**config.mk**
```make
export PLATFORM = asap7
export DESIGN_NAME = mc_control_unit
export DESIGN_NICKNAME = d
export VERILOG_FILES = /design/src/rtl/mc_control_unit.sv
export SDC_FILE = /design/constraint.sdc
export NUM_CORES = 1
export LEC_CHECK = 0
export ABC_AREA = 1
export CAP_MARGIN = 20
export CORE_UTILIZATION = 50
export CORNER = TC
export DETAILED_ROUTE_END_ITERATION = 12
export DONT_BUFFER_PORTS = 1
export PLACE_DENSITY = 0.77
export RECOVER_POWER = 25
export SLEW_MARGIN = 20
export SYNTH_ARGS = -nofsm -noshare
export SYNTH_HDL_FRONTEND = slang
export SYNTH_SLANG_ARGS = --single-unit
```
**constraint.sdc**
```tcl
# times in ps, capacitances in fF
create_clock -name clk -period 420 [get_ports clk]
set_input_delay 0 -clock clk [delete_from_list [all_inputs] [get_ports clk]]
set_output_delay 0 -clock clk [all_outputs]
set_load 2 [all_outputs]
```
**src/rtl/mc_control_unit.sv**
```systemverilog
// mc_control_unit: multicycle control FSM for the MIPS-subset datapath.
// Outputs are registered from the next-state decode, so each control word is
// valid during the cycle its state is current.
module mc_control_unit #(
  parameter int MD_CYCLES = 33,
  parameter int MEM_WAIT  = 1
) (
  input  logic       clk,
  input  logic       reset,
  input  logic [5:0] opCode,
  input  logic [5:0] funct,
  input  logic       eqf,
  input  logic       gtf,
  input  logic       ov,
  input  logic       div0,
  output logic       MemCtrl,
  output logic       PCCtrl,
  output logic       MDCtrl,
  output logic       SECtrl,
  output logic       ShiftSrc,
  output logic       ShiftAmt,
  output logic       IRWrite,
  output logic       RegWrite,
  output logic       ALUOutCtrl,
  output logic       EPCCtrl,
  output logic       HILOWrite,
  output logic       start,
  output logic [1:0] IorD,
  output logic [1:0] ALUSrcA,
  output logic [1:0] ALUSrcB,
  output logic [1:0] RegDst,
  output logic [1:0] LSCtrl,
  output logic [1:0] SSCtrl,
  output logic [1:0] ExcptCtrl,
  output logic [2:0] ShiftCtrl,
  output logic [2:0] PCSrc,
  output logic [2:0] ALUCtrl,
  output logic [3:0] DataSrc,
  output logic [5:0] state
);

  typedef enum logic [5:0] {
    S_RESET    = 6'd0,  S_FETCH   = 6'd1,  S_F_WAIT   = 6'd2,  S_IR_LD  = 6'd3,
    S_DECODE   = 6'd4,  S_R_EX    = 6'd5,  S_R_WB     = 6'd6,  S_ADDI   = 6'd7,
    S_I_WB     = 6'd8,  S_ADDR    = 6'd9,  S_M_RD     = 6'd10, S_M_WAIT = 6'd11,
    S_LW_WB    = 6'd12, S_SW_WR   = 6'd13, S_BR       = 6'd14, S_LUI    = 6'd15,
    S_J        = 6'd16, S_JAL_A   = 6'd17, S_JAL      = 6'd18, S_JR     = 6'd19,
    S_MD_START = 6'd20, S_MD_WAIT = 6'd21, S_MF       = 6'd22, S_EXC    = 6'd23,
    S_E_RD     = 6'd24, S_E_WAIT  = 6'd25, S_E_JMP    = 6'd26
  } state_t;

  // One counter serves both the memory waits and the mult/div wait.
  localparam int CNT_MAX = (MD_CYCLES > MEM_WAIT + 1) ? MD_CYCLES : MEM_WAIT + 1;
  localparam int CW      = $clog2(CNT_MAX + 1);
  localparam logic [CW-1:0] MD_LAST = CW'(MD_CYCLES - 1);
  localparam logic [CW-1:0] FW_LAST = CW'(MEM_WAIT - 1);
  localparam logic [CW-1:0] MW_LAST = CW'(MEM_WAIT);

  state_t          state_reg, state_next;
  logic [CW-1:0]   cnt_reg, cnt_next;
  logic [1:0]      cause_reg, cause_next;
  logic            md_div_reg, md_div_next;
  logic            pcctrl_reg;
  logic [2:0]      pcsrc_reg;

  logic            memctrl_next, pcctrl_next, mdctrl_next, sectrl_next;
  logic            irwrite_next, regwrite_next, aluoutctrl_next, epcctrl_next;
  logic            hilowrite_next, start_next;
  logic [1:0]      iord_next, alusrca_next, alusrcb_next, regdst_next;
  logic [1:0]      lsctrl_next, ssctrl_next, excptctrl_next;
  logic [2:0]      pcsrc_next, aluctrl_next;
  logic [3:0]      datasrc_next;
  logic            br_take;
  logic            unused_flags;

  assign unused_flags = gtf;
  assign state        = state_reg;

  // The branch decision needs the compare result produced during BR itself,
  // so the PC-write qualification is the one term taken from live inputs.
  assign br_take = (state_reg == S_BR) &&
                   (((opCode == 6'h04) && eqf) || ((opCode == 6'h05) && !eqf));
  assign PCCtrl  = pcctrl_reg | br_take;
  assign PCSrc   = br_take ? 3'd1 : pcsrc_reg;

  // State, counter, cause and registered control word.
  always_ff @(posedge clk) begin
    if (reset) begin
      state_reg  <= S_RESET;
      cnt_reg    <= '0;
      cause_reg  <= 2'd0;
      md_div_reg <= 1'b0;
      MemCtrl    <= 1'b0;
      pcctrl_reg <= 1'b0;
      MDCtrl     <= 1'b0;
      SECtrl     <= 1'b0;
      ShiftSrc   <= 1'b0;
      ShiftAmt   <= 1'b0;
      IRWrite    <= 1'b0;
      RegWrite   <= 1'b0;
      ALUOutCtrl <= 1'b0;
      EPCCtrl    <= 1'b0;
      HILOWrite  <= 1'b0;
      start      <= 1'b0;
      IorD       <= 2'd0;
      ALUSrcA    <= 2'd0;
      ALUSrcB    <= 2'd0;
      RegDst     <= 2'd0;
      LSCtrl     <= 2'd0;
      SSCtrl     <= 2'd0;
      ExcptCtrl  <= 2'd0;
      ShiftCtrl  <= 3'd0;
      pcsrc_reg  <= 3'd0;
      ALUCtrl    <= 3'd0;
      DataSrc    <= 4'd0;
    end else begin
      state_reg  <= state_next;
      cnt_reg    <= cnt_next;
      cause_reg  <= cause_next;
      md_div_reg <= md_div_next;
      MemCtrl    <= memctrl_next;
      pcctrl_reg <= pcctrl_next;
      MDCtrl     <= mdctrl_next;
      SECtrl     <= sectrl_next;
      ShiftSrc   <= 1'b0;
      ShiftAmt   <= 1'b0;
      IRWrite    <= irwrite_next;
      RegWrite   <= regwrite_next;
      ALUOutCtrl <= aluoutctrl_next;
      EPCCtrl    <= epcctrl_next;
      HILOWrite  <= hilowrite_next;
      start      <= start_next;
      IorD       <= iord_next;
      ALUSrcA    <= alusrca_next;
      ALUSrcB    <= alusrcb_next;
      RegDst     <= regdst_next;
      LSCtrl     <= lsctrl_next;
      SSCtrl     <= ssctrl_next;
      ExcptCtrl  <= excptctrl_next;
      ShiftCtrl  <= 3'd0;
      pcsrc_reg  <= pcsrc_next;
      ALUCtrl    <= aluctrl_next;
      DataSrc    <= datasrc_next;
    end
  end

  // Next-state selection followed by the control word of the next state.
  always_comb begin
    state_next      = state_reg;
    cnt_next        = cnt_reg;
    cause_next      = cause_reg;
    md_div_next     = md_div_reg;
    memctrl_next    = 1'b0;
    pcctrl_next     = 1'b0;
    mdctrl_next     = 1'b0;
    sectrl_next     = 1'b0;
    irwrite_next    = 1'b0;
    regwrite_next   = 1'b0;
    aluoutctrl_next = 1'b0;
    epcctrl_next    = 1'b0;
    hilowrite_next  = 1'b0;
    start_next      = 1'b0;
    iord_next       = 2'd0;
    alusrca_next    = 2'd0;
    alusrcb_next    = 2'd0;
    regdst_next     = 2'd0;
    lsctrl_next     = 2'd0;
    ssctrl_next     = 2'd0;
    excptctrl_next  = 2'd0;
    pcsrc_next      = 3'd0;
    aluctrl_next    = 3'd0;
    datasrc_next    = 4'd0;

    case (state_reg)
      S_RESET: state_next = S_FETCH;
      S_FETCH: begin
        cnt_next = '0;
        if (MEM_WAIT == 0) state_next = S_IR_LD;
        else               state_next = S_F_WAIT;
      end
      S_F_WAIT: begin
        if (cnt_reg == FW_LAST) state_next = S_IR_LD;
        else                    cnt_next   = cnt_reg + CW'(1);
      end
      S_IR_LD: state_next = S_DECODE;
      S_DECODE: begin
        md_div_next = (funct == 6'h1A);
        cause_next  = 2'd0;
        state_next  = S_EXC;
        case (opCode)
          6'h00: begin
            case (funct)
              6'h20, 6'h22, 6'h24: state_next = S_R_EX;
              6'h18, 6'h1A:        state_next = S_MD_START;
              6'h10, 6'h12:        state_next = S_MF;
              6'h08:               state_next = S_JR;
              default:             state_next = S_EXC;
            endcase
          end
          6'h08:        state_next = S_ADDI;
          6'h23, 6'h2B: state_next = S_ADDR;
          6'h04, 6'h05: state_next = S_BR;
          6'h0F:        state_next = S_LUI;
          6'h02:        state_next = S_J;
          6'h03:        state_next = S_JAL_A;
          default:      state_next = S_EXC;
        endcase
      end
      S_R_EX: begin
        if (ov && (funct != 6'h24)) begin
          state_next = S_EXC;
          cause_next = 2'd1;
        end else begin
          state_next = S_R_WB;
        end
      end
      S_ADDI: begin
        if (ov) begin
          state_next = S_EXC;
          cause_next = 2'd1;
        end else begin
          state_next = S_I_WB;
        end
      end
      S_ADDR: state_next = S_M_RD;
      S_M_RD: begin
        state_next = S_M_WAIT;
        cnt_next   = '0;
      end
      S_M_WAIT: begin
        if (cnt_reg == MW_LAST) state_next = (opCode == 6'h2B) ? S_SW_WR : S_LW_WB;
        else                    cnt_next   = cnt_reg + CW'(1);
      end
      S_JAL_A: state_next = S_JAL;
      S_MD_START: begin
        state_next = S_MD_WAIT;
        cnt_next   = '0;
      end
      S_MD_WAIT: begin
        if (md_div_reg && div0 && (cnt_reg == '0)) begin
          state_next = S_EXC;
          cause_next = 2'd2;
        end else if (cnt_reg == MD_LAST) begin
          state_next = S_FETCH;
        end else begin
          cnt_next = cnt_reg + CW'(1);
        end
      end
      S_EXC: state_next = S_E_RD;
      S_E_RD: begin
        state_next = S_E_WAIT;
        cnt_next   = '0;
      end
      S_E_WAIT: begin
        if (cnt_reg == MW_LAST) state_next = S_E_JMP;
        else                    cnt_next   = cnt_reg + CW'(1);
      end
      S_R_WB, S_I_WB, S_LW_WB, S_SW_WR, S_BR, S_LUI, S_J, S_JAL, S_JR, S_MF, S_E_JMP:
        state_next = S_FETCH;
      default: state_next = S_RESET;
    endcase

    case (state_next)
      S_FETCH: begin
        alusrcb_next = 2'd1;
        aluctrl_next = 3'b001;
        pcctrl_next  = 1'b1;
      end
      S_IR_LD: irwrite_next = 1'b1;
      S_DECODE: begin
        alusrcb_next    = 2'd3;
        aluctrl_next    = 3'b001;
        aluoutctrl_next = 1'b1;
      end
      S_R_EX: begin
        alusrca_next    = 2'd1;
        aluoutctrl_next = 1'b1;
        if (funct == 6'h22)      aluctrl_next = 3'b010;
        else if (funct == 6'h24) aluctrl_next = 3'b011;
        else                     aluctrl_next = 3'b001;
      end
      S_R_WB: begin
        regdst_next   = 2'd1;
        regwrite_next = 1'b1;
      end
      S_ADDI, S_ADDR: begin
        alusrca_next    = 2'd1;
        alusrcb_next    = 2'd2;
        sectrl_next     = 1'b1;
        aluctrl_next    = 3'b001;
        aluoutctrl_next = 1'b1;
      end
      S_I_WB: regwrite_next = 1'b1;
      S_M_RD: iord_next = 2'd2;
      S_LW_WB: begin
        lsctrl_next   = 2'd1;
        datasrc_next  = 4'd1;
        regwrite_next = 1'b1;
      end
      S_SW_WR: begin
        ssctrl_next  = 2'd1;
        iord_next    = 2'd2;
        memctrl_next = 1'b1;
      end
      S_BR: begin
        alusrca_next = 2'd1;
        aluctrl_next = 3'b010;
      end
      S_LUI: begin
        datasrc_next  = 4'd6;
        regwrite_next = 1'b1;
      end
      S_J: begin
        pcsrc_next  = 3'd2;
        pcctrl_next = 1'b1;
      end
      S_JAL_A: aluoutctrl_next = 1'b1;
      S_JAL: begin
        regdst_next   = 2'd3;
        regwrite_next = 1'b1;
        pcsrc_next    = 3'd2;
        pcctrl_next   = 1'b1;
      end
      S_JR: begin
        alusrca_next = 2'd1;
        pcctrl_next  = 1'b1;
      end
      S_MD_START: begin
        start_next  = 1'b1;
        mdctrl_next = md_div_next;
      end
      S_MD_WAIT: hilowrite_next = (cnt_next == MD_LAST);
      S_MF: begin
        datasrc_next  = (funct == 6'h10) ? 4'd2 : 4'd3;
        regdst_next   = 2'd1;
        regwrite_next = 1'b1;
      end
      S_EXC: begin
        alusrcb_next = 2'd1;
        aluctrl_next = 3'b010;
        epcctrl_next = 1'b1;
      end
      S_E_RD: begin
        iord_next      = 2'd3;
        excptctrl_next = cause_next;
      end
      S_E_JMP: begin
        lsctrl_next = 2'd1;
        pcsrc_next  = 3'd3;
        pcctrl_next = 1'b1;
      end
      default: ;
    endcase
  end

endmodule

```
Yosys cells after proc, flatten, opt, wreduce, memory -nomap -nowiden
Cells that the tools add are included.

word-level totals
  bits in registers = 49
  bits of input ports = 18
  output and inout port bits = 45
  word-level logic and storage cells = 174

operators by class
  add/sub/neg operators = 1
  eq/ne operators = 69
  muxes and demuxes = 42
  bitwise operators = 4
  reduce and logical (&&, ||, !) cells = 34

operator list
  operator               number
  $eq A6 B5 Y1 const B   25
  $eq A6 B4 Y1 const B   18
  $pmux W6 S16           1
  $eq A6 B3 Y1 const B   10
  $mux W6                9
  $eq A6 B6 Y1 const B   7
  $pmux W6 S7            1
  $eq A6 B2 Y1 const B   5
  $reduce_or A2 Y1       15
  $pmux W6 S4            1
  $pmux W5 S4            1
  $eq A6 B1 Y1 const B   3
  $logic_not A6 Y1       3
  $reduce_or A5 Y1       3
  $mux W1                14
  $pmux W2 S2            3
  $pmux W2 S3            2
  $reduce_or A12 Y1      1
  $mux W2                5
  $mux W5                2
  $pmux W3 S3            1
  $pmux W2 S4            1
  $reduce_or A4 Y1       2
  $add A6 B1 Y6 const B  1
  other kinds (9)        16

Logic depth before layout (Yosys ltp)
Gate-level depths: netlist (run 1).

  depth in word-level cells = 8
  depth in mapped cells = 15
  gate-level depth less buffers = 15

Least setup slack after synthesis (run 1)
OpenSTA, ideal clock, no wires.

  kind = register to register
  start = reg state_reg[0] (netlist: state[0])
  end = reg ALUSrcB[1]
  setup time = 21.3 ps
  data arrival time = 343.6 ps
  required time = 398.7 ps
  setup slack = 55.0 ps
  cell stages (with the launch flop) = 13
  path buffers = 0
  period minus slack after synthesis = 365.0 ps
  cells stage by stage = DFFHQNx1 > NOR2x2 > NAND2x1 > NOR2x2 > NOR2x1 > AND2x2 > AND3x4 > OAI21x1 > NOR2x1 > INVx1 > AOI21x1 > OAI21x1 > AOI21x1

on the way
  word-level cells in the longest chain between the ends = 6
  elaborated cells on any way between the ends = 42
  classes of those cells = eq/ne: 31; mux: 7; reduce/logical: 4

ends and longest elaborated chain
  item                                                                  line  source
  start, declared                                                       59    state_t state_reg, state_next;
  start signal, assigned                                                117   state_reg <= state_next;
  $eq A6 B4 Y1 (tied with other cells)                                  174   case (state_reg)
  $reduce_or A12 Y1 (no source line) / $mux W6 (equally long branches)  n/a
  $pmux W6 S16 *                                                        174
  $eq A6 B3 Y1 (tied with other cells)                                  263   case (state_next)
  $reduce_or A2 Y1 (on tied branches)                                   n/a
  $pmux W2 S3 *                                                         263
  end signal, assigned                                                  135   ALUSrcB <= alusrcb_next;
  end, declared                                                         30    output logic [1:0] ALUSrcB,

Mark *: on every way between the ends. The rest lies on a longest branch, timed or not.
A chain may end at the register's enable or synchronous reset.

Final worst setup path (run 1)
  start = reg state_reg[1] (netlist: state[1])
  end = reg pcctrl_reg

on the way
  word-level cells in the longest chain between the ends = 6
  elaborated cells on any way between the ends = 41
  classes of those cells = eq/ne: 31; mux: 7; reduce/logical: 3

ends and longest elaborated chain
  item                                                                  line  source
  $eq A6 B4 Y1 (tied with other cells)                                  174
  $reduce_or A12 Y1 (no source line) / $mux W6 (equally long branches)  n/a
  $pmux W6 S16 *                                                        174
  $eq A6 B1 Y1 / $eq A6 B5 Y1 (equally long branches)                   263
  $reduce_or A5 Y1 (no source line) *                                   n/a
  $mux W1 *                                                             263
  end signal, assigned                                                  122   pcctrl_reg <= pcctrl_next;
  end, declared                                                         63    logic pcctrl_reg;

Marks and branches as above.

==> impl_metrics.env, run 1 <==
export IMPL_fp_dieH_microns=12.0
export IMPL_final_core_utilization_pct=55.3
export IMPL_die_area_sq_um=144
export IMPL_placed_area_sq_um=50.6
export IMPL_drcViolationCount=0
export IMPL_grt_max_degree=19
export IMPL_max_cap_violations=0
export IMPL_critPathArrivalTime_ps=450
export IMPL_crit_required_ps=464
export IMPL_yosys_area_top_type="DFFHQNx1"
export IMPL_wl_microns=883
export IMPL_max_stage_delay_ps=94
export IMPL_run_status="completed"
export IMPL_power_total_mw=0.508
export IMPL_start_util_pct=51.6
export IMPL_power_density_mw_per_mm2=9510
export IMPL_first_global_vias=3164
export IMPL_finClkSkew_ps=6.15
export IMPL_path_class="flop to flop"
export IMPL_port_buffers=0
export IMPL_hold_depth=5
export IMPL_grt_overflow_total=0
export IMPL_cp_depth=15
export IMPL_clockRootBuffer="BUFx2"
export IMPL_synth_top_area_share_pct=24.0
export IMPL_p_leak_nw=47.7
export IMPL_dp_hpwl_microns=740
export IMPL_cts_htree_levels=2
export IMPL_yosysMostFrequentCell="INVx1"
export IMPL_grt_pass1_wl_microns=1480
export IMPL_drt_vias_per_instance=6.10
export IMPL_min_from="ov"
export IMPL_drtIter0Drc=42
export IMPL_cp_top_family="simple AND/OR/NAND/NOR gates"
export IMPL_synth_compound_area_share_pct=15.7
export IMPL_routedWlPerCell_microns=1.64
export IMPL_areaGrowthSynthToFinish_pct=7.29
export IMPL_crit_buf_inv=3
export IMPL_synth_seq_cells=41
export IMPL_cts_sinks=41
export IMPL_cts_buffers=5
export IMPL_finalNetCount=485
export IMPL_crit_path_start_kind="flop"
export IMPL_synth_avg_cell_area_sq_um=0.113
export IMPL_setup_viol_count_final=0
export IMPL_ys_top_cells_by_area="DFFHQNx1 (24%), NOR2x1 (11%), NAND2x1 (9.1%), INVx1 (6.1%), AOI21x1 (6.1%)"
export IMPL_clk_pin_slew_ps=42
export IMPL_synth_top_cells_by_count="INVx1 (70), NOR2x1 (64), NAND2x1 (52)"
export IMPL_worstSetupEndpointType="flop"
export IMPL_largest_register_ffs=6
export IMPL_hold_path_end="RegDst[0]"
export IMPL_row_count=36
export IMPL_rr_startpoint="state[1]"
export IMPL_ant_nets=0
export IMPL_ys_seq_area_share_pct=24.0
export IMPL_finalInstanceArea_sq_um=53.4
export IMPL_grt_use_total_pct=7.73
export IMPL_critical_path_slowest_cell="DFFHQNx1"
export IMPL_synth_ff_type="DFFHQNx1"
export IMPL_synthSimpleGateAreaFrac_pct=45.8
export IMPL_finalMaxSlewViolations=0
export IMPL_yosysWarnings=1
export IMPL_fin_setup_tns_ps=0
export IMPL_detailedRoute_firstPassIterationCount=2
export IMPL_antenna_cells=0
export IMPL_async_flop_share_pct=0
export IMPL_cp_cell_sequence="NOR2x2, NAND2x1, NOR2x2, NAND2x2, INVx2, NOR2x1, NAND3x1, INVx2, NAND2x2, NOR2x1, AND2x2, AO21x1, NOR2x1, AOI21x1, BUFx2"
export IMPL_worst_r2r_cell_count=15
export IMPL_fill_cells=525
export IMPL_synthCells=440
export IMPL_timing_fmax_mhz=2460
export IMPL_timing_slew_headroom_pct=65.9
export IMPL_synthXorXnorAreaFrac_pct=1.29
export IMPL_vias=3294
export IMPL_synth_cell_type_count=38
export IMPL_reg2reg_slack_ps=14
export IMPL_final_cells=540
export IMPL_cts_tree="built"
export IMPL_io_pin_count=63
export IMPL_synth_comb_area_leader="simple AND/OR/NAND/NOR gates"
export IMPL_tightest_slew_ps=109
export IMPL_critPathMostFrequentCell="NOR2x1"
export IMPL_min_period_ps=406
export IMPL_critPathMaxFanout=5
export IMPL_peakVddDrop_v=0.00295
export IMPL_min_delay_path_class="input port to flop"
export IMPL_synthAdderAreaFrac_pct=0
export IMPL_cts_buffer_depth=2
export IMPL_coreArea_sq_um=96.6
export IMPL_period_share_pct=96.6
export IMPL_drive_gt1_share_pct=25.6
export IMPL_dp_cells=505
export IMPL_clock_latency_ps=56
export IMPL_rsz0062_at_grt="false"
export IMPL_dieWidth_microns=12.0
export IMPL_syn_area_sq_um=49.8
export IMPL_place_congestion=0.568
export IMPL_finalHoldViolCount=0
export IMPL_r2r_end="pcctrl_reg"
==> per-stage QoR <==
| stage | setup WS [ps] | hold slack (ps) |
|---|---|---|
| CTS | 8.42 | 0.802 |
| global route | 0.151 | 1.99 |
| global placement | 27.2 | -1.13 |
| detailed placement | 26.2 | -1.51 |
| floorplan | 55.0 | 23.4 |
| finish | 14.1 | 2.82 |
==> worst min-delay path, delay by kind of cell <==
family	cells	cell delay, ps
buffers and inverters	2	29
AOI/OAI and AO/OA	3	49
==> timing repair <==
| action | CTS | global route |
|---|---|---|
| setup buffers | 0 | 2 |
| endpoints found under the hold margin | 41 | 0 |
| resized for setup | 0 | 1 |
| hold buffers | 25 | 0 |
| endpoints found under the setup margin | 0 | 1 |
==> worst max path at each step <==
stage | start | end | slack (ps)
4_1_cts | state[0] | pcctrl_reg | 8
5_1_grt | state[0] | pcctrl_reg | 0.2
3_3_place_gp | state[0] | ALUSrcB[1] | 27
2_1_floorplan | state[0] | ALUSrcB[1] | 55
3_5_place_dp | state[0] | ALUSrcB[1] | 26
6_report | state[1] | pcctrl_reg | 14
==> where the power goes <==
part | leakage (nW) | internal [mW] | switching [mW]
Sequential | 9.06 | 0.135 | 0.0101
Combinational | 37.7 | 0.0927 | 0.201
Clock | 0.912 | 0.0280 | 0.0404
Total | 47.7 | 0.256 | 0.252
==> kinds of logic after synthesis <==
| group | count (synthesis) |
|---|---|
| buf+inv | 110 |
| other cells | 1 |
| simple gates | 216 |
| xor+xnor | 4 |
| compound gates | 68 |
| flops | 41 |
==> metal layers <==
layer / part of all wire, % / up-vias / global-route usage [%] / routed length [microns]
M1: - / 1377 / - / -
M5: 2.0 / 0 / 1.43 / 18
M3: 49 / 166 / 15.7 / 429
M2: 39 / 1721 / 18.1 / 346
M4: 10 / 30 / 2.28 / 88
M6: 0 / 0 / 0 / 0
M7: 0 / - / 0 / 0
==> cells in the final DEF (no fill, tap or decap), drive strengths merged <==
| cell type | instances |
|---|---|
| OR4 | 1 |
| OAI21 | 20 |
| DFFHQN | 41 |
| BUF | 39 |
| AND3 | 19 |
| AO21 | 10 |
| NOR3 | 12 |
| OR2 | 2 |
| OAI22 | 1 |
| NAND2 | 67 |
| INV | 88 |
| AOI21 | 26 |
| AOI22 | 2 |
| XNOR2 | 1 |
| OR3 | 7 |
| AND4 | 1 |
| AND2 | 19 |
| NOR2 | 75 |
| TIELO | 12 |
| XOR2 | 3 |
| OA21 | 6 |
| AOI211 | 3 |
| NAND3 | 13 |
==> cell type report <==
class / instances / area (sq um) / area share, %
clock buffer: 7 / 0.685 / 1.28
clock inverter: 1 / 0.102 / 0.191
inverter: 87 / 4.26 / 7.97
multi-input combinational: 288 / 31.2 / 58.5
sequential: 41 / 12.0 / 22.4
tap: 72 / 2.10 / 3.93
tie: 12 / 0.525 / 0.982
timing repair buffer: 32 / 2.55 / 4.77
Power figures use the tool's default switching activity.
==> inputs of run 2 (changes only) <==
Settings changed: PLACE_DENSITY 0.77 to 0.79.
Clock period 420 ps to 333 ps, I/O delays scaled along.
==> run 2 against run 1 <==
Compared with the run above: the run now ends with negative setup slack unresolved; critical path depth fell by 2; via count is 15% higher; clock power up 6.7%; clock-buffer cell count stayed put; worst setup slack lost 50 ps; worst hold slack got worse by 0.47 ps; clock skew increased by 0.072 ps; first-iteration DRC count up 98%; largest cell class unchanged; largest power group unchanged.
==> impl_metrics.env, run 2 (synthesis results as in run 1) <==
export IMPL_timing_fmax_mhz=2710
export IMPL_crit_required_ps=374
export IMPL_dp_hpwl_microns=825
export IMPL_max_stage_delay_ps=86
export IMPL_critPathArrivalTime_ps=410
export IMPL_crit_path_start_kind="flop"
export IMPL_place_ws_ps=-31.8
export IMPL_final_cells=653
export IMPL_clkPwrFrac_pct=9.3
export IMPL_dp_cells=591
export IMPL_period_share_pct=111
export IMPL_cts_buffer_depth=2
export IMPL_switching_share_pct=45.4
export IMPL_min_period_ps=369
export IMPL_cp_cell_sequence="INVx5, NAND2x2, NOR3x2, OAI21x1, NAND2x1, NOR3x1, NAND2x1, OAI21x1, NOR2x1, INVx1, AOI21x1, OAI21x1, AOI21x1"
export IMPL_ant_nets=0
export IMPL_clock_latency_ps=56
export IMPL_grt_overflow_total=0
export IMPL_finalInstanceArea_sq_um=63.8
export IMPL_worst_r2r_cell_count=13
export IMPL_wl_microns=1040
export IMPL_cts_sinks=41
export IMPL_setup_viol_count_final=20
export IMPL_first_global_vias=3749
export IMPL_grt_use_total_pct=8.99
export IMPL_path_class="flop to flop"
export IMPL_drtIter0Drc=83
export IMPL_worstSetupEndpointType="flop"
export IMPL_timing_slew_headroom_pct=67.5
export IMPL_cts_tree="built"
export IMPL_areaGrowthSynthToFinish_pct=28.0
export IMPL_grt_pass1_wl_microns=1710
export IMPL_start_util_pct=51.6
export IMPL_die_area_sq_um=144
export IMPL_fp_dieH_microns=12.0
export IMPL_port_buffers=0
export IMPL_critPathMostFrequentCell="OAI21x1"
export IMPL_hold_depth=5
export IMPL_placed_area_sq_um=58.7
export IMPL_p_comb_share_pct=67.9
export IMPL_finalHoldViolCount=0
export IMPL_drive_gt1_share_pct=41.7
export IMPL_power_total_mw=0.786
export IMPL_largest_register_ffs=6
export IMPL_cts_htree_levels=2
export IMPL_run_status="complete, but fails checks"
export IMPL_drt_vias_per_instance=5.82
export IMPL_layout_commonest_cell="BUFx3"
export IMPL_p_leak_nw=68.9
export IMPL_place_congestion=0.589
export IMPL_tightest_slew_ps=104
export IMPL_timing_final_ws_setup_ps=-36.0
export IMPL_finalNetCount=598
export IMPL_grt_max_degree=17
export IMPL_critPathMaxFanout=6
export IMPL_io_pin_count=63
export IMPL_switchingPower_mw=0.356
export IMPL_finalMaxSlewViolations=0
export IMPL_max_cap_violations=0
export IMPL_internal_power_mw=0.429
export IMPL_finClkSkew_ps=6.23
export IMPL_critical_path_slowest_cell="DFFHQNx2"
export IMPL_clk_pin_slew_ps=40
export IMPL_routedWlPerCell_microns=1.59
export IMPL_antenna_cells=0
export IMPL_min_delay_path_class="input port to flop"
export IMPL_cts_buffers=5
export IMPL_p_seq_share_pct=22.8
export IMPL_rsz0062_at_grt="true"
export IMPL_vias=3802
export IMPL_clockRootBuffer="BUFx2"
export IMPL_drcViolationCount=0
export IMPL_coreArea_sq_um=96.6
export IMPL_dieWidth_microns=12.0
export IMPL_row_count=36
export IMPL_peakVddDrop_v=0.00463
export IMPL_failed_checks="negative setup slack"
export IMPL_layout_common_cells="BUFx3 (94), INVx1 (68), NOR2x1 (59)"
export IMPL_power_density_mw_per_mm2=12300
export IMPL_detailedRoute_firstPassIterationCount=3
-- run 2: final cells by class --
| cell class | instances | area [sq um] |
|---|---|---|
| Clock buffer | 7 | 0.554 |
| Clock inverter | 1 | 0.0729 |
| Fill cell | 500 | 32.8 |
| Inverter | 87 | 4.30 |
| Multi-Input combinational cell | 288 | 31.7 |
| Sequential cell | 41 | 12.0 |
| Tap cell | 72 | 2.10 |
| Tie cell | 12 | 0.525 |
| Timing Repair Buffer | 145 | 12.5 |
-- run 2: timing repair --
| action | in CTS | in global routing |
|---|---|---|
| gates resized for setup | 2 | 8 |
| endpoints found under the setup margin | 19 | 26 |
| hold endpoints to repair | 41 | 0 |
| hold buffers | 46 | 0 |
| setup buffers | 4 | 4 |
| pin swaps | 12 | 18 |
-- run 2: worst max-delay path, delay by kind of cell, from the launching register on --
kind            cells  cell delay, ps
simple gates        6             130
buf+inv             2              33
compound gates      5             102
flops               1              86
-- run 2: path summary, 6_finish.rpt --
path                                   start            to  slack [ps]
worst min register to register  cause_reg[1]  ExcptCtrl[1]          66
worst min-delay path                funct[1]        MDCtrl           2
worst max-delay path                state[0]    ALUSrcB[1]         -36
worst max register to register      state[0]    ALUSrcB[1]         -36
-- run 2: metal layers --
| metal | track usage (%) | vias to the layer above | share of wire (%) | wire (microns) |
|---|---|---|---|---|
| M1 | - | 1602 | - | - |
| M2 | 20.0 | 1972 | 37 | 381 |
| M3 | 18.9 | 194 | 50 | 522 |
| M4 | 2.55 | 34 | 10 | 108 |
| M5 | 1.91 | 0 | 2.3 | 24 |
| M6 | 0 | 0 | 0 | 0 |
| M7 | 0 | - | 0 | 0 |
-- run 2: stage by stage --
step,hold WS [ps],utilization [%],TNS [ps]
finish,2.35,66.0,-421
global route,0.460,66.0,-701
CTS,1.16,65.4,-454
detailed placement,-1.62,60.7,-324
global placement,-1.36,60.7,-241
floorplan,23.4,-,-141
-- run 2: power groups by stage --
stage | Clock [mW] | Sequential, mW | Combinational, mW
after floorplan | 0 | 0.187 | 0.344
after global placement | 0 | 0.186 | 0.488
after detailed placement | 0 | 0.187 | 0.495
after CTS | 0.0738 | 0.180 | 0.517
after global routing | 0.0784 | 0.180 | 0.558
final | 0.0730 | 0.179 | 0.534
==> inputs of run 3 (changes only) <==
Settings changed: REMOVE_ABC_BUFFERS set to 1.
==> run 3 against run 2 <==
Compared with the run above: the run still ends with negative setup slack unresolved; via count grew 4.5%; core utilization grew 2.2 points; die area is the same; worst setup slack lost 3.6 ps; clock-buffer cell count shrank 1; clock power grew 41%; flip-flop and latch count is the same; combinational power grew 3%; critical endpoint is now DataSrc[0]; largest cell class unchanged.
==> impl_metrics.env, run 3 (synthesis results as in run 1) <==
export IMPL_run_status="complete, but fails checks"
export IMPL_failed_checks="negative setup slack"
export IMPL_critical_path_slowest_cell="DFFHQNx1"
export IMPL_dp_cells=592
export IMPL_grtUsagem2_pct=19.6
export IMPL_seq_area_sq_um=12.0
export IMPL_coreArea_sq_um=96.6
export IMPL_drcViolationCount=0
export IMPL_finalNetCount=616
export IMPL_row_count=36
export IMPL_timing_final_ws_setup_ps=-39.6
export IMPL_io_pin_count=63
export IMPL_layout_common_cells="BUFx3 (109), INVx1 (67), NOR2x1 (59)"
export IMPL_vias=3973
export IMPL_dieWidth_microns=12.0
export IMPL_wl_m2_microns=387
export IMPL_drive_gt1_share_pct=43.7
export IMPL_cp_top_family="simple AND/OR/NAND/NOR gates"
export IMPL_finalHoldViolCount=0
export IMPL_die_area_sq_um=144
export IMPL_place_congestion=0.569
export IMPL_crit_required_ps=377
export IMPL_cts_buffers=5
export IMPL_setup_viol_count_final=26
export IMPL_grt_overflow_total=0
export IMPL_detailedRoute_firstPassIterationCount=4
export IMPL_first_global_vias=3886
export IMPL_m3_length_microns=584
export IMPL_p_leak_nw=72.8
export IMPL_worstSetupEndpointType="flop"
export IMPL_clock_latency_ps=59
export IMPL_cts_buffer_depth=2
export IMPL_grt_pass1_wl_microns=1760
export IMPL_power_density_mw_per_mm2=12600
export IMPL_max_stage_delay_ps=62
export IMPL_peakVddDrop_v=0.00531
export IMPL_cts_tree="built"
export IMPL_max_cap_violations=0
export IMPL_final_cells=671
export IMPL_wl_microns=1110
export IMPL_crit_path_start_kind="flop"
export IMPL_start_util_pct=51.6
export IMPL_dp_hpwl_microns=836
export IMPL_multiInputGateArea_sq_um=31.9
export IMPL_grt_use_total_pct=9.26
export IMPL_critPathArrivalTime_ps=416
export IMPL_finalInstanceArea_sq_um=65.9
export IMPL_power_total_mw=0.831
export IMPL_grt_max_degree=17
export IMPL_finalMaxSlewViolations=0
export IMPL_timing_slew_headroom_pct=67.1
export IMPL_antenna_cells=0
export IMPL_routedWlPerCell_microns=1.65
export IMPL_period_share_pct=112
export IMPL_layout_commonest_cell="BUFx3"
export IMPL_drtIter0Drc=65
export IMPL_fill_cells=449
export IMPL_timing_fmax_mhz=2680
export IMPL_fp_dieH_microns=12.0
export IMPL_cts_htree_levels=2
export IMPL_crit_buf_inv=5
export IMPL_critPathMostFrequentCell="NAND2x2"
export IMPL_tightest_slew_ps=105
export IMPL_cts_sinks=41
export IMPL_path_class="flop to flop"
export IMPL_critPathMaxFanout=5
export IMPL_groute_layer_m3_usage_pct=20.5
export IMPL_fin_setup_tns_ps=-531
export IMPL_finClkSkew_ps=8.15
export IMPL_ant_nets=0
export IMPL_drt_vias_per_instance=5.92
export IMPL_areaGrowthSynthToFinish_pct=32.2
export IMPL_min_delay_path_class="input port to flop"
export IMPL_clk_pin_slew_ps=47
export IMPL_wl_m4_microns=113
export IMPL_placed_area_sq_um=58.4
export IMPL_rsz0062_at_grt="true"
export IMPL_clockRootBuffer="BUFx2"
export IMPL_largest_register_ffs=6
export IMPL_min_period_ps=373
export IMPL_holdWs_ps=1.40
export IMPL_cp_cell_sequence="BUFx6f, NOR2x2, BUFx6f, BUFx3, NAND2x1, BUFx3, NAND2x2, NOR2x1, NAND3x1, NOR2x2, NOR2x2, BUFx6f, NAND2x2, NAND2x2, NAND2x2, OAI21x1"
export IMPL_grt_use_m4_pct=2.44
export IMPL_busiest_layer="M3"
export IMPL_port_buffers=0
-- run 3: timing repair --
action | 4_1_cts | 5_1_grt
endpoints found under the setup margin | 19 | 29
pin swaps | 12 | 29
gates cloned | 0 | 0
hold buffers | 50 | 1
gates resized for setup | 13 | 11
setup buffers | 9 | 14
hold endpoints to repair | 41 | 1
-- run 3: metal layers --
metal / part of all wire, % / vias up
M2: 35 / 2102
M7: 0 / -
M6: 0 / 0
M4: 10 / 33
M1: - / 1638
M3: 53 / 200
M5: 2.1 / 0
-- run 3: per-stage QoR --
stage / utilization [%] / setup WS [ps]
floorplan: - / -66.9
global placement: 60.4 / -22.6
detailed placement: 60.4 / -29.4
CTS: 66.6 / -30.0
global route: 68.2 / -48.9
finish: 68.2 / -39.6
-- run 3: tightest hold or removal path: stages --
cell	delay, ps
NOR2x1	10
AND3x1	22
AND3x1	20
AOI21x1	12
NOR3x1	15
-- run 3: path summary, 6_finish.rpt --
check	startpoint	to	slack (ps)	depth (start not counted)
worst min-delay path	funct[2]	MDCtrl	1	5
worst min register to register	cause_reg[1]	ExcptCtrl[1]	66	2
worst max-delay path	state[0]	DataSrc[0]	-40	16
worst max register to register	state[0]	DataSrc[0]	-40	16
-- run 3: cell type report --
cell class	instances	share of cell area, %
clock buffers	6	1.22
inverters	87	6.60
repair buffers	163	21.3
tie cells	12	0.797
clock inverters	2	0.266
flip-flops and latches	41	18.2
multi-input cells	288	48.4
well taps	72	3.19
-- run 3: report_power, final --
group	internal, mW	switching (mW)
clock	0.0483	0.0548
sequential	0.170	0.00545
combinational	0.240	0.313
total	0.458	0.373
